File: src/rtl/sram_rot_pkg.sv
// Shared types and constants for the SRAM bank rotator.
package sram_rot_pkg;

  typedef enum logic [1:0] {
    EMPTY    = 2'd0,
    FILLING  = 2'd1,
    FULL     = 2'd2,
    DRAINING = 2'd3
  } bank_state_t;

  localparam int unsigned NUM_BANKS_MIN = 2;
  localparam int unsigned NUM_BANKS_MAX = 8;

  // Round-robin successor of bank index cur in a ring of n banks.
  function automatic int unsigned next_bank(int unsigned cur, int unsigned n);
    return (cur + 1 == n) ? 0 : cur + 1;
  endfunction

endpackage

File: src/rtl/sram_bank_state.sv
// Per-bank ownership state: EMPTY -> FILLING -> FULL -> DRAINING -> EMPTY,
// plus DRAINING -> FILLING when a freed bank is handed straight to a stalled writer.
module sram_bank_state
  import sram_rot_pkg::*;
#(
  parameter bit RESET_FILLING = 1'b0
) (
  input  logic        clk,
  input  logic        rst_n,
  input  logic        go_filling,
  input  logic        go_full,
  input  logic        go_draining,
  input  logic        go_empty,
  output bank_state_t state
);

  bank_state_t state_q, state_d;

  // Next-state: only legal transitions out of the current state are honoured.
  always_comb begin
    state_d = state_q;
    case (state_q)
      EMPTY:    if (go_filling) state_d = FILLING;
      FILLING:  if (go_full) state_d = FULL;
      FULL:     if (go_draining) state_d = DRAINING;
      DRAINING: begin
        if (go_filling)    state_d = FILLING;
        else if (go_empty) state_d = EMPTY;
      end
      default:  state_d = state_q;
    endcase
  end

  // State register; bank 0 comes out of reset already owned by the writer.
  always_ff @(posedge clk or negedge rst_n) begin
    if (!rst_n) state_q <= RESET_FILLING ? FILLING : EMPTY;
    else        state_q <= state_d;
  end

  assign state = state_q;

endmodule

File: src/rtl/sram_bank_rotator.sv
// Ping-pong / multi-bank SRAM rotator: writer fills banks round-robin, reader
// drains them in the same order. Optional macro SRAM_ROT_RDATA_REG_EN registers
// sram_rdata/sram_ready (one cycle latency); default is combinational.
module sram_bank_rotator
  import sram_rot_pkg::*;
#(
  parameter int unsigned NUM_BANKS = 2,
  parameter int unsigned DATA_W    = 128,
  localparam int unsigned BANK_W   = ($clog2(NUM_BANKS) > 1) ? $clog2(NUM_BANKS) : 1
) (
  input  logic                        clk,
  input  logic                        rst_n,
  input  logic                        core_done,
  input  logic                        drain_done,
  input  logic                        sram_wen,
  input  logic                        sram_ren,
  input  logic [NUM_BANKS*DATA_W-1:0] bank_rdata,
  input  logic [NUM_BANKS-1:0]        bank_ready,
  output logic [NUM_BANKS-1:0]        bank_wen,
  output logic [NUM_BANKS-1:0]        bank_ren,
  output logic [DATA_W-1:0]           sram_rdata,
  output logic                        sram_ready,
  output logic [BANK_W-1:0]           fill_bank,
  output logic [BANK_W-1:0]           drain_bank,
  output logic                        drain_valid,
  output logic                        core_stall,
  output logic                        overflow
);

  if (NUM_BANKS < NUM_BANKS_MIN || NUM_BANKS > NUM_BANKS_MAX) begin : g_bad_num_banks
    $error("sram_bank_rotator: NUM_BANKS out of legal range");
  end

  logic [BANK_W-1:0]    fill_bank_q, fill_bank_d, drain_bank_q, drain_bank_d, nxt_fill;
  logic                 drain_valid_q, drain_valid_d, core_stall_q, core_stall_d;
  logic                 overflow_q, overflow_d;
  logic [NUM_BANKS-1:0] fill_oh, drain_oh, nxt_oh, is_empty, is_full;
  logic [NUM_BANKS-1:0] go_filling, go_full, go_draining, go_empty;
  logic                 drain_free, drain_take, fill_accept, next_free, stall_resolve;
  logic [DATA_W-1:0]    rdata_sel;
  logic                 ready_sel;
  bank_state_t          bank_st [NUM_BANKS];

  for (genvar i = 0; i < NUM_BANKS; i++) begin : g_bank
    sram_bank_state #(.RESET_FILLING(i == 0)) u_state (
      .clk         (clk),
      .rst_n       (rst_n),
      .go_filling  (go_filling[i]),
      .go_full     (go_full[i]),
      .go_draining (go_draining[i]),
      .go_empty    (go_empty[i]),
      .state       (bank_st[i])
    );
    assign is_empty[i] = (bank_st[i] == EMPTY);
    assign is_full[i]  = (bank_st[i] == FULL);
  end

  // One-hot decode of the bank pointers (loop compare keeps non-power-of-2 rings safe).
  always_comb begin
    nxt_fill = BANK_W'(next_bank(32'(fill_bank_q), NUM_BANKS));
    fill_oh  = '0;
    drain_oh = '0;
    nxt_oh   = '0;
    for (int unsigned i = 0; i < NUM_BANKS; i++) begin
      fill_oh[i]  = (fill_bank_q == BANK_W'(i));
      drain_oh[i] = (drain_bank_q == BANK_W'(i));
      nxt_oh[i]   = (nxt_fill == BANK_W'(i));
    end
  end

  // Rotation control: a bank freed by drain_done this cycle counts as EMPTY
  // for the writer, so simultaneous done pulses never stall or overflow.
  always_comb begin
    drain_free    = drain_valid_q & drain_done;
    drain_take    = ~drain_valid_q & |(is_full & drain_oh);
    fill_accept   = core_done & ~core_stall_q;
    next_free     = |(is_empty & nxt_oh) | (drain_free & |(drain_oh & nxt_oh));
    stall_resolve = core_stall_q & drain_free & |(drain_oh & fill_oh);

    go_full     = {NUM_BANKS{fill_accept}} & fill_oh;
    go_filling  = ({NUM_BANKS{fill_accept & next_free}} & nxt_oh)
                | ({NUM_BANKS{stall_resolve}} & fill_oh);
    go_draining = {NUM_BANKS{drain_take}} & drain_oh;
    go_empty    = {NUM_BANKS{drain_free}} & drain_oh;

    fill_bank_d   = fill_accept ? nxt_fill : fill_bank_q;
    core_stall_d  = fill_accept ? ~next_free : (stall_resolve ? 1'b0 : core_stall_q);
    overflow_d    = overflow_q | (core_done & core_stall_q & ~stall_resolve);
    drain_bank_d  = drain_free ? BANK_W'(next_bank(32'(drain_bank_q), NUM_BANKS)) : drain_bank_q;
    drain_valid_d = drain_free ? 1'b0 : (drain_take ? 1'b1 : drain_valid_q);
  end

  // Pointer and status registers.
  always_ff @(posedge clk or negedge rst_n) begin
    if (!rst_n) begin
      fill_bank_q   <= '0;
      drain_bank_q  <= '0;
      drain_valid_q <= 1'b0;
      core_stall_q  <= 1'b0;
      overflow_q    <= 1'b0;
    end else begin
      fill_bank_q   <= fill_bank_d;
      drain_bank_q  <= drain_bank_d;
      drain_valid_q <= drain_valid_d;
      core_stall_q  <= core_stall_d;
      overflow_q    <= overflow_d;
    end
  end

  // Enable steering and read-data select from the current pointers.
  always_comb begin
    bank_wen  = fill_oh & {NUM_BANKS{sram_wen & ~core_stall_q}};
    bank_ren  = drain_oh & {NUM_BANKS{sram_ren}};
    rdata_sel = '0;
    ready_sel = 1'b0;
    for (int unsigned i = 0; i < NUM_BANKS; i++) begin
      if (drain_oh[i]) begin
        rdata_sel = bank_rdata[i*DATA_W +: DATA_W];
        ready_sel = bank_ready[i];
      end
    end
  end

`ifdef SRAM_ROT_RDATA_REG_EN
  logic [DATA_W-1:0] sram_rdata_q;
  logic              sram_ready_q;

  // Read return register; source bank is the one selected in the request cycle.
  always_ff @(posedge clk or negedge rst_n) begin
    if (!rst_n) begin
      sram_rdata_q <= '0;
      sram_ready_q <= 1'b0;
    end else begin
      sram_rdata_q <= rdata_sel;
      sram_ready_q <= ready_sel;
    end
  end

  assign sram_rdata = sram_rdata_q;
  assign sram_ready = sram_ready_q;
`else
  assign sram_rdata = rdata_sel;
  assign sram_ready = ready_sel;
`endif

  assign fill_bank   = fill_bank_q;
  assign drain_bank  = drain_bank_q;
  assign drain_valid = drain_valid_q;
  assign core_stall  = core_stall_q;
  assign overflow    = overflow_q;

endmodule
File: config.mk
export PLATFORM = asap7
export DESIGN_NAME = sram_bank_rotator
export DESIGN_NICKNAME = d
export VERILOG_FILES = /design/src/rtl/sram_rot_pkg.sv /design/src/rtl/sram_bank_state.sv /design/src/rtl/sram_bank_rotator.sv
export SDC_FILE = /design/constraint.sdc
export NUM_CORES = 1
export LEC_CHECK = 0
export BUFFER_PORTS_ARGS = -buffer_cell BUFx2_ASAP7_75t_R
export CAP_MARGIN = 20
export CORE_AREA = 1.5 1.5 12.5 12.7
export CORNER = WC
export DETAILED_ROUTE_END_ITERATION = 7
export DIE_AREA = 0 0 14 14.2
export PLACE_DENSITY_LB_ADDON = 0.08
export SKIP_CTS_REPAIR_TIMING = 1
export SLEW_MARGIN = 5
export SYNTH_ARGS = -nofsm -noshare
export SYNTH_HDL_FRONTEND = slang
export SYNTH_SLANG_ARGS = --single-unit
File: constraint.sdc
# times in ps, capacitances in fF
create_clock -name clk -period 490 [get_ports clk]
set_input_delay 49 -clock clk [delete_from_list [all_inputs] [get_ports clk]]
set_output_delay 49 -clock clk [all_outputs]
set_load 1 [all_outputs]
==> metrics.csv, run 1 <==
stage,metric,value,unit
die,Die Y-Extent,14.20,um
power,Pwr Total,0.5531,mW
timing,"Setup violations, final",0,
logic_synthesis,post-synthesis register bit count,9,
worst_setup_path,end of the critical path,sram_rdata[103],
logic_synthesis,Post-Syn Area,34.19,um2
timing,fmax,2.108,GHz
cts,Max clock buf depth,2,
worst_setup_path,required time of the critical path,441,ps
worst_setup_path,crit-path max FO,88,
timing,RSZ-0062 raised after global routing,no,
worst_setup_path,CP Launch Type,flip-flop,
routing,Initial DRC Count,94,
cells_and_area,Post-Route Utilization,53.35,%
routing,Initial DRT Pass Iterations,3,
global_route,vias in the first global route,4947,
logic_synthesis,Avg Inst Size Synth,0.09577,um2
timing,Fin. Hold Viols,0,
routing,M3 wire len,646,um
cts,"Reg clk slew, reported paths",24,ps
min_path,Hold Path Class,input pin to asynchronous set/reset pin,
worst_setup_path,FF-to-FF End,g_bank[0].u_state.state[0],
logic_synthesis,"Warnings, synthesis",1,
routing,M4 wire length,426,um
cells_and_area,ant diodes,0,
worst_setup_path,Worst Setup End Kind,output pin,
cts,CTS tree,done,
place,buffers added on ports,401,
die,die width,14,um
worst_setup_path,WS Path Type,flip-flop to output pin,
die,initial core utilization,28.17,%
routing,antenna-violating nets left,0,
worst_setup_path,Worst EP arrival,425,ps
timing,Final Max Slew Viols,0,
global_route,Tot GR Track Use,10.31,%
logic_synthesis,sequential cell area fraction in the yosys report,9.979,%
die,num ports,402,
die,Core Area,121.3,um2
place,RD Place Congestion,0.6172,
global_route,total grt overflow,0,
power,Leak,791.7,nW
flow_run,max-cap violation count,0,
timing,Worst Max-Slew Pin Slew,171.5,ps
timing,max_slew headroom,46.42,%
worst_setup_path,FF-to-FF path depth,4,
cts,H-tree depth,1,
global_route,first-pass GRT wire length,2613,um
power,Peak supply drop,0.007989,V
routing,DR vias,4992,
worst_setup_path,RR Startpoint,drain_bank,
die,# rows,41,
routing,DRC,0,
cts,CTS Buf Count,3,
cts,root buffer cell,BUFx4,
routing,WL M2,492,um
routing,vias per inst,6.044,
cells_and_area,share of layout cells above drive strength 1,75.40,%
power,Pwr Density,8544,mW/mm2
cells_and_area,area grow syn2layout,89.34,%
timing,Final min period,474.3,ps
logic_synthesis,Syn Inst Count,357,
cts,"Clk Latency, worst-skew pair",69,ps
place,HPWL Detailed,1636,um
cells_and_area,Final #Nets,1009,
routing,Routed WL per cell,2.203,um
global_route,largest net degree at the start of global routing,89,
timing,period utilization,96.79,%
timing,Clock Skew,3.243,ps
die,Die ar.,198.8,um2
worst_setup_path,Worst R2R Setup Slack,102,ps
worst_setup_path,beginning of the critical path,drain_bank,
cts,clk sink count,9,
status,status,"complete, no violations",
routing,DRT Wirelength,1820,um
logic_synthesis,Unique masters post-synth,30,
## worst min-delay path by stage
stage / startpoint / endpoint / slack [ps]
finish: rst_n / g_bank[1].u_state.state[1] / 0.8
CTS: rst_n / g_bank[1].u_state.state[1] / -21
global placement: rst_n / g_bank[1].u_state.state[1] / 58
detailed placement: rst_n / g_bank[1].u_state.state[1] / 58
global route: rst_n / fill_bank / -0.3
floorplan: rst_n / g_bank[0].u_state.state[0] / 6
## stage by stage
step	hold WS [ps]	TNS, ps	cell area (um2)	setup WS, ps	cells
3_5_place_dp	58.09	0	64.12	66.71	821
5_1_grt	-0.2584	0	64.74	1.214	826
6_report	0.8142	0	64.74	15.71	826
2_1_floorplan	6.158	0	34.54	140.1	365
3_3_place_gp	57.67	0	64.12	68.09	821
4_1_cts	-21.03	-528.8	64.63	-10.14	825
## area by class of cell
class	count	area, um2
tap	82	2.391
sequential	9	3.412
multi-input combinational	305	27.70
timing repair buffer	407	29.79
fill	725	56.61
clock buffer	4	0.5103
tie	9	0.3937
inverter	10	0.5395
## where the power goes
| group | internal, mW | total (mW) | switching (mW) |
|---|---|---|---|
| Sequential | 0.0295 | 0.0451 | 0.0156 |
| Combinational | 0.279 | 0.486 | 0.206 |
| Clock | 0.0152 | 0.0222 | 0.00695 |
## synth_stat cells
library cell  number  area (um2)
BUFx6f             2      0.2916
AND3x1             5      0.4374
INVx2              2      0.1166
AO21x1           133       11.63
AND2x4             1      0.1458
BUFx2             28       2.041
NAND3x1            1      0.1604
AO32x1             1      0.1166
NAND2x1            4      0.3499
OA21x2             3      0.3062
AOI211x1           1      0.1750
NOR2x1             2      0.1750
AND2x2           133       11.63
DFFASRHQNx1        9       3.412
INVx3              1     0.07290
OAI21x1            1      0.1166
BUFx4f             1      0.1166
AND4x1             1      0.1021
TIEHIx1            1     0.04374
OR4x1              2      0.2041
AND5x1             2      0.2333
OR3x1              4      0.3499
BUFx3              1     0.08748
OA211x2            3      0.3499
OAI22x1            1      0.1458
INVx1              7      0.3062
AND4x2             2      0.2333
XNOR2x2            3      0.4811
AOI21x1            1      0.1166
AO211x2            1      0.2333
## metal layers
layer  up-vias  GRT usage, %  share of wire (%)
M4         201         10.81                 23
M7           -             0                  0
M2        2280         16.81                 27
M3         536         16.74                 35
M1        1971             -                  -
M5           2         7.723                 14
M6           2             0                  0
## logic make-up (layout without fill, tap and decap cells)
| logic type | Yosys count | count (layout) | synth area share, % |
|---|---|---|---|
| other | 1 | 9 | 0.1279 |
| buffers and inverters | 42 | 421 | 8.870 |
| flip-flops | 9 | 9 | 9.979 |
| AND/OR/NAND/NOR | 157 | 157 | 41.02 |
| XOR/XNOR | 3 | 3 | 1.407 |
| AO/OA/AOI/OAI | 145 | 145 | 38.59 |
## sequential cells by signal (all words and copies together), names as in the netlist
name / cells
core_stall: 1
fill_bank: 1
drain_valid: 1
g_bank.u_state.state: 4
drain_bank: 1
overflow: 1
## placed cells by master (no fill, tap or decap)
cell type    Yosys  routed
OR4x1            2       2
OR3x1            4       4
OA21x2           3       3
AO21x1         133     133
AND5x1           2       2
NAND2x1          4       4
AND3x1           5       5
DFFASRHQNx1      9       9
AND2x2         133     133
AO32x1           1       1
BUFx4            0       3
TIEHIx1          1       9
BUFx3            1       2
NOR2x1           2       2
OAI21x1          1       1
INVx1            7       6
OAI22x1          1       1
BUFx10           0       1
NAND3x1          1       1
AOI211x1         1       1
AOI21x1          1       1
OA211x2          3       3
AND4x2           2       2
INVx4            0       1
BUFx5            0       2
INVx2            2       2
XNOR2x2          3       3
AND2x4           1       1
AND4x1           1       1
BUFx2           28     403
INVx3            1       1
AO211x2          1       1
## critical path: stages (launching register included)
cell         delay (ps)
DFFASRHQNx1         114
BUFx5                96
AND2x2               62
AO21x1               34
BUFx2                33
Power figures use the tool's default switching activity.
==> inputs of run 2 (changes only) <==
Settings changed: CORE_AREA 1.5 1.5 12.5 12.7 to 1.5 1.5 12.4 12.6, DIE_AREA 0 0 14 14.2 to 0 0 13.9 14.1.
Clock period 490 ps to 440 ps, I/O delays scaled along.
==> metrics.csv, run 2 (synthesized netlist as in run 1, its figures left out) <==
stage,metric,value,unit,change
status,status,"finished, violations left",,
status,failing checks,negative hold slack,,
cells_and_area,Post-Route Utilization,55.66,%,+2.3 points
flow_run,max-cap violation count,0,,unchanged
cts,H-tree depth,1,,unchanged
cts,CTS tree,done,,
timing,Final WS setup,14.16,ps,-1.550 ps
die,Die ar.,196.0,um2,-1.4%
die,num ports,402,,unchanged
global_route,total grt overflow,0,,unchanged
cts,"Clk Latency, worst-skew pair",67,ps,-2 ps
worst_setup_path,CP max stage delay,93,ps,-21 ps
power,Peak supply drop,0.004237,V,-47%
routing,DR vias,5037,,+0.90%
worst_setup_path,Slowest cell on crit path,DFFASRHQNx1,,
routing,DRT Wirelength,1927,um,+5.9%
global_route,Tot GR Track Use,11.13,%,+0.83 points
timing,RSZ-0062 raised after global routing,no,,
global_route,largest net degree at the start of global routing,56,,-37%
worst_setup_path,Worst EP arrival,382,ps,-43 ps
timing,fmax,2.348,GHz,
worst_setup_path,Worst Setup End Kind,output pin,,
power,Pwr Density,9546,mW/mm2,+12%
cts,Max clock buf depth,2,,unchanged
cells_and_area,Final #Nets,1014,,+0.50%
global_route,first-pass GRT wire length,2781,um,+6.4%
cells_and_area,fill cell count,691,,-4.7%
place,HPWL Detailed,1735,um,+6.0%
timing,Clock Skew,1.964,ps,-1.279 ps
routing,antenna-violating nets left,0,,unchanged
timing,Final Max Slew Viols,0,,unchanged
die,Core Area,117.2,um2,-3.4%
die,initial core utilization,29.17,%,+0.99 points
cells_and_area,area grow syn2layout,90.83,%,
die,# rows,40,,-2.4%
routing,Initial DRC Count,149,,+59%
place,Placed Cells,822,,+0.12%
timing,Fin. Hold Viols,5,,+5
routing,vias per inst,6.076,,+0.54%
global_route,vias in the first global route,5149,,+4.1%
timing,Worst Max-Slew Pin Slew,159.6,ps,-11.86 ps
routing,M4 wire length,442,um,+3.8%
routing,Initial DRT Pass Iterations,4,,+1
cts,CTS Buf Count,3,,unchanged
worst_setup_path,required time of the critical path,396,ps,-45 ps
worst_setup_path,WS Path Type,flip-flop to output pin,,
timing,max_slew headroom,50.12,%,+3.7 points
cells_and_area,Sequential Area,3.412,um2,unchanged
routing,Routed WL per cell,2.324,um,+5.5%
die,die width,13.90,um,-0.71%
timing,period utilization,96.78,%,
place,Place WS,52.48,ps,-14.22 ps
cells_and_area,"commonest non-fill, non-tap cells in the layout","404 x BUFx2, 133 x AND2x2, 133 x AO21x1",,
die,Die Y-Extent,14.10,um,-0.70%
timing,Final min period,425.8,ps,
routing,WL M2,532,um,+8.1%
routing,DRC,0,,unchanged
timing,"Setup violations, final",0,,unchanged
power,Leak,802.2,nW,+1.3%
cells_and_area,"most common cell after layout, fill and taps aside",BUFx2,,
worst_setup_path,"most used cell, CP",BUFx6f,,
cells_and_area,area of the multi-input gates,27.70,um2,unchanged
place,buffers added on ports,401,,unchanged
cells_and_area,max reg flops,4,,unchanged
place,RD Place Congestion,0.6437,,+4.3%
worst_setup_path,CP Launch Type,flip-flop,,
worst_setup_path,worst-path cell chain,"BUFx6f, BUFx6f, AND2x2, AO21x1, BUFx2",,
cts,clk sink count,9,,unchanged
min_path,Hold Path Class,input pin to asynchronous set/reset pin,,
worst_setup_path,crit-path max FO,55,,-38%
cells_and_area,ant diodes,0,,unchanged
cells_and_area,"non-filler cells, final",829,,+0.36%
cells_and_area,share of layout cells above drive strength 1,75.57,%,+0.16 points
routing,M3 wire len,696,um,+7.7%
cts,root buffer cell,BUFx4,,
timing,Hold WS,-1.336,ps,-2.150 ps
timing,post-route setup TNS,0,ps,unchanged
cts,"Reg clk slew, reported paths",22,ps,-3 ps
## run 2: cell count changes in the layout (fill, tap and decap cells not counted), sizes merged
cell  before  now
BUF      411  415
INV       10   11
## run 2: where the power goes
group / switching [mW] / internal [mW]
Combinational: 0.236 / 0.318
Clock: 0.00674 / 0.0113
Sequential: 0.0167 / 0.0329
## run 2: final timing paths
path                                            startpoint                    endpoint  slack [ps]  cells past startpoint
worst max-delay path                            drain_bank             sram_rdata[123]          14                      5
worst min-delay path                                 rst_n                    overflow          -1                      2
worst max register to register                  core_stall  g_bank[0].u_state.state[0]          76                      4
worst min register to register  g_bank[1].u_state.state[0]  g_bank[1].u_state.state[0]          92                      1
max in group asynchronous                            rst_n  g_bank[0].u_state.state[0]         398                      2
min in group clk                                 core_done                    overflow          15                      2
## run 2: cell type report
type,instances,share of cell area (%)
Multi-Input combinational cell,305,42.46
Clock buffer,4,0.5810
Timing Repair inverter,1,0.08939
Tie cell,9,0.6034
Tap cell,80,3.575
Sequential cell,9,5.229
Timing Repair Buffer,411,46.64
Inverter,10,0.8268
## run 2: metrics by stage
step	cell area, um2	power [mW]
after detailed placement	64.46	0.6053
final	65.25	0.6228
after global routing	65.25	0.6570
after CTS	64.84	0.6246
after floorplan	34.54	0.4154
after global placement	64.46	0.6020
## run 2: per-layer routing
metal | GRT usage, % | share of wire (%)
M2 | 18.49 | 28
M3 | 18.49 | 36
M4 | 11.02 | 23
M5 | 8.078 | 13
M6 | 0 | 0
M7 | 0 | 0
## run 2: critical path: cells and delay by family (launching register included)
| kind | cells | cell delay (ps) |
|---|---|---|
| compound gates | 1 | 37 |
| simple gates | 1 | 52 |
| buf+inv | 3 | 118 |
| flops | 1 | 93 |
==> inputs of run 3 (changes only) <==
Settings changed: ABC_CLOCK_PERIOD_IN_PS set to 440, CORE_AREA 1.5 1.5 12.4 12.6 to 1 1 12.7 12.9, DIE_AREA 0 0 13.9 14.1 to 0 0 13.7 13.9, SYNTH_HIERARCHICAL set to 1, SYNTH_MINIMUM_KEEP_SIZE set to 0.
==> metrics.csv, run 3 <==
stage,metric,value,unit,change
worst_setup_path,beginning of the critical path,drain_bank,,
die,Die ar.,190.4,um2,-2.8%
worst_setup_path,crit-path max FO,86,,+56%
cells_and_area,Sequential Area,3.412,um2,unchanged
status,failing checks,negative setup slack,,
die,Die Y-Extent,13.90,um,-1.4%
place,RD Place Congestion,0.6496,,+0.92%
logic_synthesis,sequential cell area fraction in the yosys report,9.803,%,-0.18 points
worst_setup_path,required time of the critical path,396,ps,about the same
worst_setup_path,Worst EP arrival,411,ps,+29 ps
timing,fmax,2.200,GHz,-6.3%
logic_synthesis,Avg Inst Size Synth,0.09587,um2,+0.11%
die,initial core utilization,25.70,%,-3.5 points
routing,Initial DRC Count,101,,-32%
worst_setup_path,CP max stage delay,93,ps,about the same
worst_setup_path,FF-to-FF End,g_bank[1].u_state/state[0],,
worst_setup_path,RR Startpoint,drain_bank,,
timing,max_slew headroom,50.93,%,+0.81 points
power,Pwr Density,9518,mW/mm2,-0.29%
cells_and_area,"non-filler cells, final",837,,+0.97%
routing,Initial DRT Pass Iterations,4,,unchanged
power,Peak supply drop,0.002647,V,-38%
cts,CTS tree,done,,
place,HPWL Detailed,1647,um,-5.0%
logic_synthesis,most frequent cell after synthesis,AND2x2,,
routing,M4 wire length,302,um,-32%
timing,Final min period,454.6,ps,+28.76 ps
power,Leak,814.8,nW,+1.6%
cts,"Clk Latency, worst-skew pair",67,ps,about the same
cts,CTS Buf Count,3,,unchanged
timing,"Setup violations, final",45,,+45
routing,antenna-violating nets left,0,,unchanged
routing,WL M2,549,um,+3.2%
worst_setup_path,FF-to-FF path depth,6,,+2
logic_synthesis,Unique masters post-synth,25,,-17%
cells_and_area,share of layout cells above drive strength 1,76.03,%,+0.46 points
timing,Fin. Hold Viols,0,,-5
timing,Worst Max-Slew Pin Slew,157.0,ps,-2.577 ps
worst_setup_path,Worst R2R Setup Slack,69,ps,-7 ps
worst_setup_path,CP Launch Type,flip-flop,,
cells_and_area,max reg flops,4,,unchanged
power,Pwr Total,0.6257,mW,+0.46%
logic_synthesis,Main synth FF type,DFFASRHQNx1,,
cells_and_area,"most common cell after layout, fill and taps aside",BUFx2,,
cells_and_area,fill cell count,749,,+8.4%
cells_and_area,Final #Nets,1016,,+0.20%
logic_synthesis,area share of the largest cell type after synthesis,33.68,%,-0.35 points
global_route,first-pass GRT wire length,2712,um,-2.5%
worst_setup_path,Worst Setup End Kind,output pin,,
timing,Clock Skew,1.933,ps,-0.03094 ps
routing,vias per inst,6.085,,+0.15%
worst_setup_path,WS Path Type,flip-flop to output pin,,
logic_synthesis,post-synthesis register bit count,9,,unchanged
die,num ports,402,,unchanged
routing,DRT Wirelength,1873,um,-2.8%
logic_synthesis,leading area contributor after synthesis,AND2x2,,
routing,Routed WL per cell,2.238,um,-3.7%
place,buffers added on ports,401,,unchanged
worst_setup_path,crit-path leading delay family,buffers and inverters,,
worst_setup_path,Slowest cell on crit path,DFFASRHQNx1,,
logic_synthesis,Syn Inst Count,363,,+1.7%
global_route,total grt overflow,0,,unchanged
cts,"Reg clk slew, reported paths",21,ps,about the same
die,die width,13.70,um,-1.4%
cells_and_area,Post-Route Utilization,48.55,%,-7.1 points
flow_run,max-cap violation count,0,,unchanged
global_route,vias in the first global route,4899,,-4.9%
logic_synthesis,Synth top cells by count,"134 x AND2x2, 129 x AO21x1, 17 x BUFx3, 12 x BUFx2",,
status,status,"finished, violations left",,
cells_and_area,"commonest non-fill, non-tap cells in the layout","408 x BUFx2, 129 x AND2x2, 129 x AO21x1",,
routing,DR vias,5093,,+1.1%
timing,post-route setup TNS,-415.2,ps,-415.2 ps
cells_and_area,ant diodes,0,,unchanged
timing,Final WS setup,-14.60,ps,-28.76 ps
worst_setup_path,Crit path depth,5,,unchanged
logic_synthesis,Async SR Flop Fraction,100.0,%,unchanged
logic_synthesis,"Warnings, synthesis",34,,+33
logic_synthesis,Post-Syn Area,34.80,um2,+1.8%
global_route,largest net degree at the start of global routing,87,,+55%
routing,DRC,0,,unchanged
cts,clk sink count,9,,unchanged
worst_setup_path,end of the critical path,sram_rdata[39],,
global_route,Tot GR Track Use,11.26,%,+0.13 points
die,Core Area,135.4,um2,+16%
worst_setup_path,worst-path cell chain,"BUFx3, BUFx12f, AND2x2, AO21x1, BUFx2",,
worst_setup_path,CP Buf/Inv Count,3,,unchanged
cells_and_area,area of the multi-input gates,27.59,um2,-0.42%
die,# rows,43,,+7.5%
logic_synthesis,largest cells by area after synthesis,"AND2x2 34%, AO21x1 32%, DFFASRHQNx1 9.8%, BUFx3 4.3%, BUFx2 2.5%",,
timing,period utilization,103.3,%,+6.5 points
place,Placed Cells,828,,+0.73%
cells_and_area,area grow syn2layout,88.90,%,
routing,M3 wire len,718,um,+3.2%
timing,Final Max Slew Viols,0,,unchanged
min_path,Hold Path Class,input pin to asynchronous set/reset pin,,
cts,root buffer cell,BUFx4,,
cts,H-tree depth,1,,unchanged
cts,Max clock buf depth,2,,unchanged
==> run 3: metal layers <==
metal  track usage (%)  vias to the layer above
M7                   0                        -
M6                   0                        0
M2               20.37                     2306
M5               9.972                        4
M4               7.755                      273
M3               18.58                      533
M1                   -                     1977
==> run 3: worst min path at each step <==
stage	to	depth (start not counted)
2_1_floorplan	g_bank[0].u_state/state[0]	0
3_3_place_gp	drain_valid	1
3_5_place_dp	drain_bank	1
4_1_cts	g_bank[1].u_state/state[1]	1
5_1_grt	g_bank[1].u_state/state[0]	3
6_report	g_bank[1].u_state/state[0]	3
==> run 3: power breakdown <==
part | internal (mW) | total (mW) | switching [mW]
sequential | 0.0326 | 0.0428 | 0.0102
combinational | 0.323 | 0.565 | 0.241
clock | 0.0113 | 0.0179 | 0.00669
==> run 3: layout make-up <==
cell class | instances | share of cell area, %
tie cells | 9 | 0.5988
clock buffers | 4 | 0.5766
well taps | 86 | 3.815
flip-flops and latches | 9 | 5.190
multi-input cells | 301 | 41.96
repair buffers | 412 | 46.51
inverters | 16 | 1.353
==> run 3: cells by family (layout without fill, tap and decap cells) <==
group | after synthesis | count (layout) | synth area share, %
and+or+nand+nor | 150 | 150 | 38.08
xor gates and xnor gates | 4 | 4 | 1.927
AOI/OAI and AO/OA | 147 | 147 | 38.42
DFF | 9 | 9 | 9.803
buffers and inverters | 50 | 432 | 11.40
other | 3 | 9 | 0.3770
==> run 3: through the flow <==
stage                     hold WS [ps]  setup slack [ps]  area [um2]
after floorplan                  1.158             43.08       35.06
after global placement           52.70             29.66       64.37
after detailed placement         52.94             26.19       64.37
after CTS                       -23.26            -49.88       64.75
after global routing             19.37            -10.92       65.74
final                            19.06            -14.60       65.74
==> run 3: tightest hold or removal path, stage by stage <==
cell and delay [ps]:
BUFx2 19, BUFx2 23, BUFx2 40
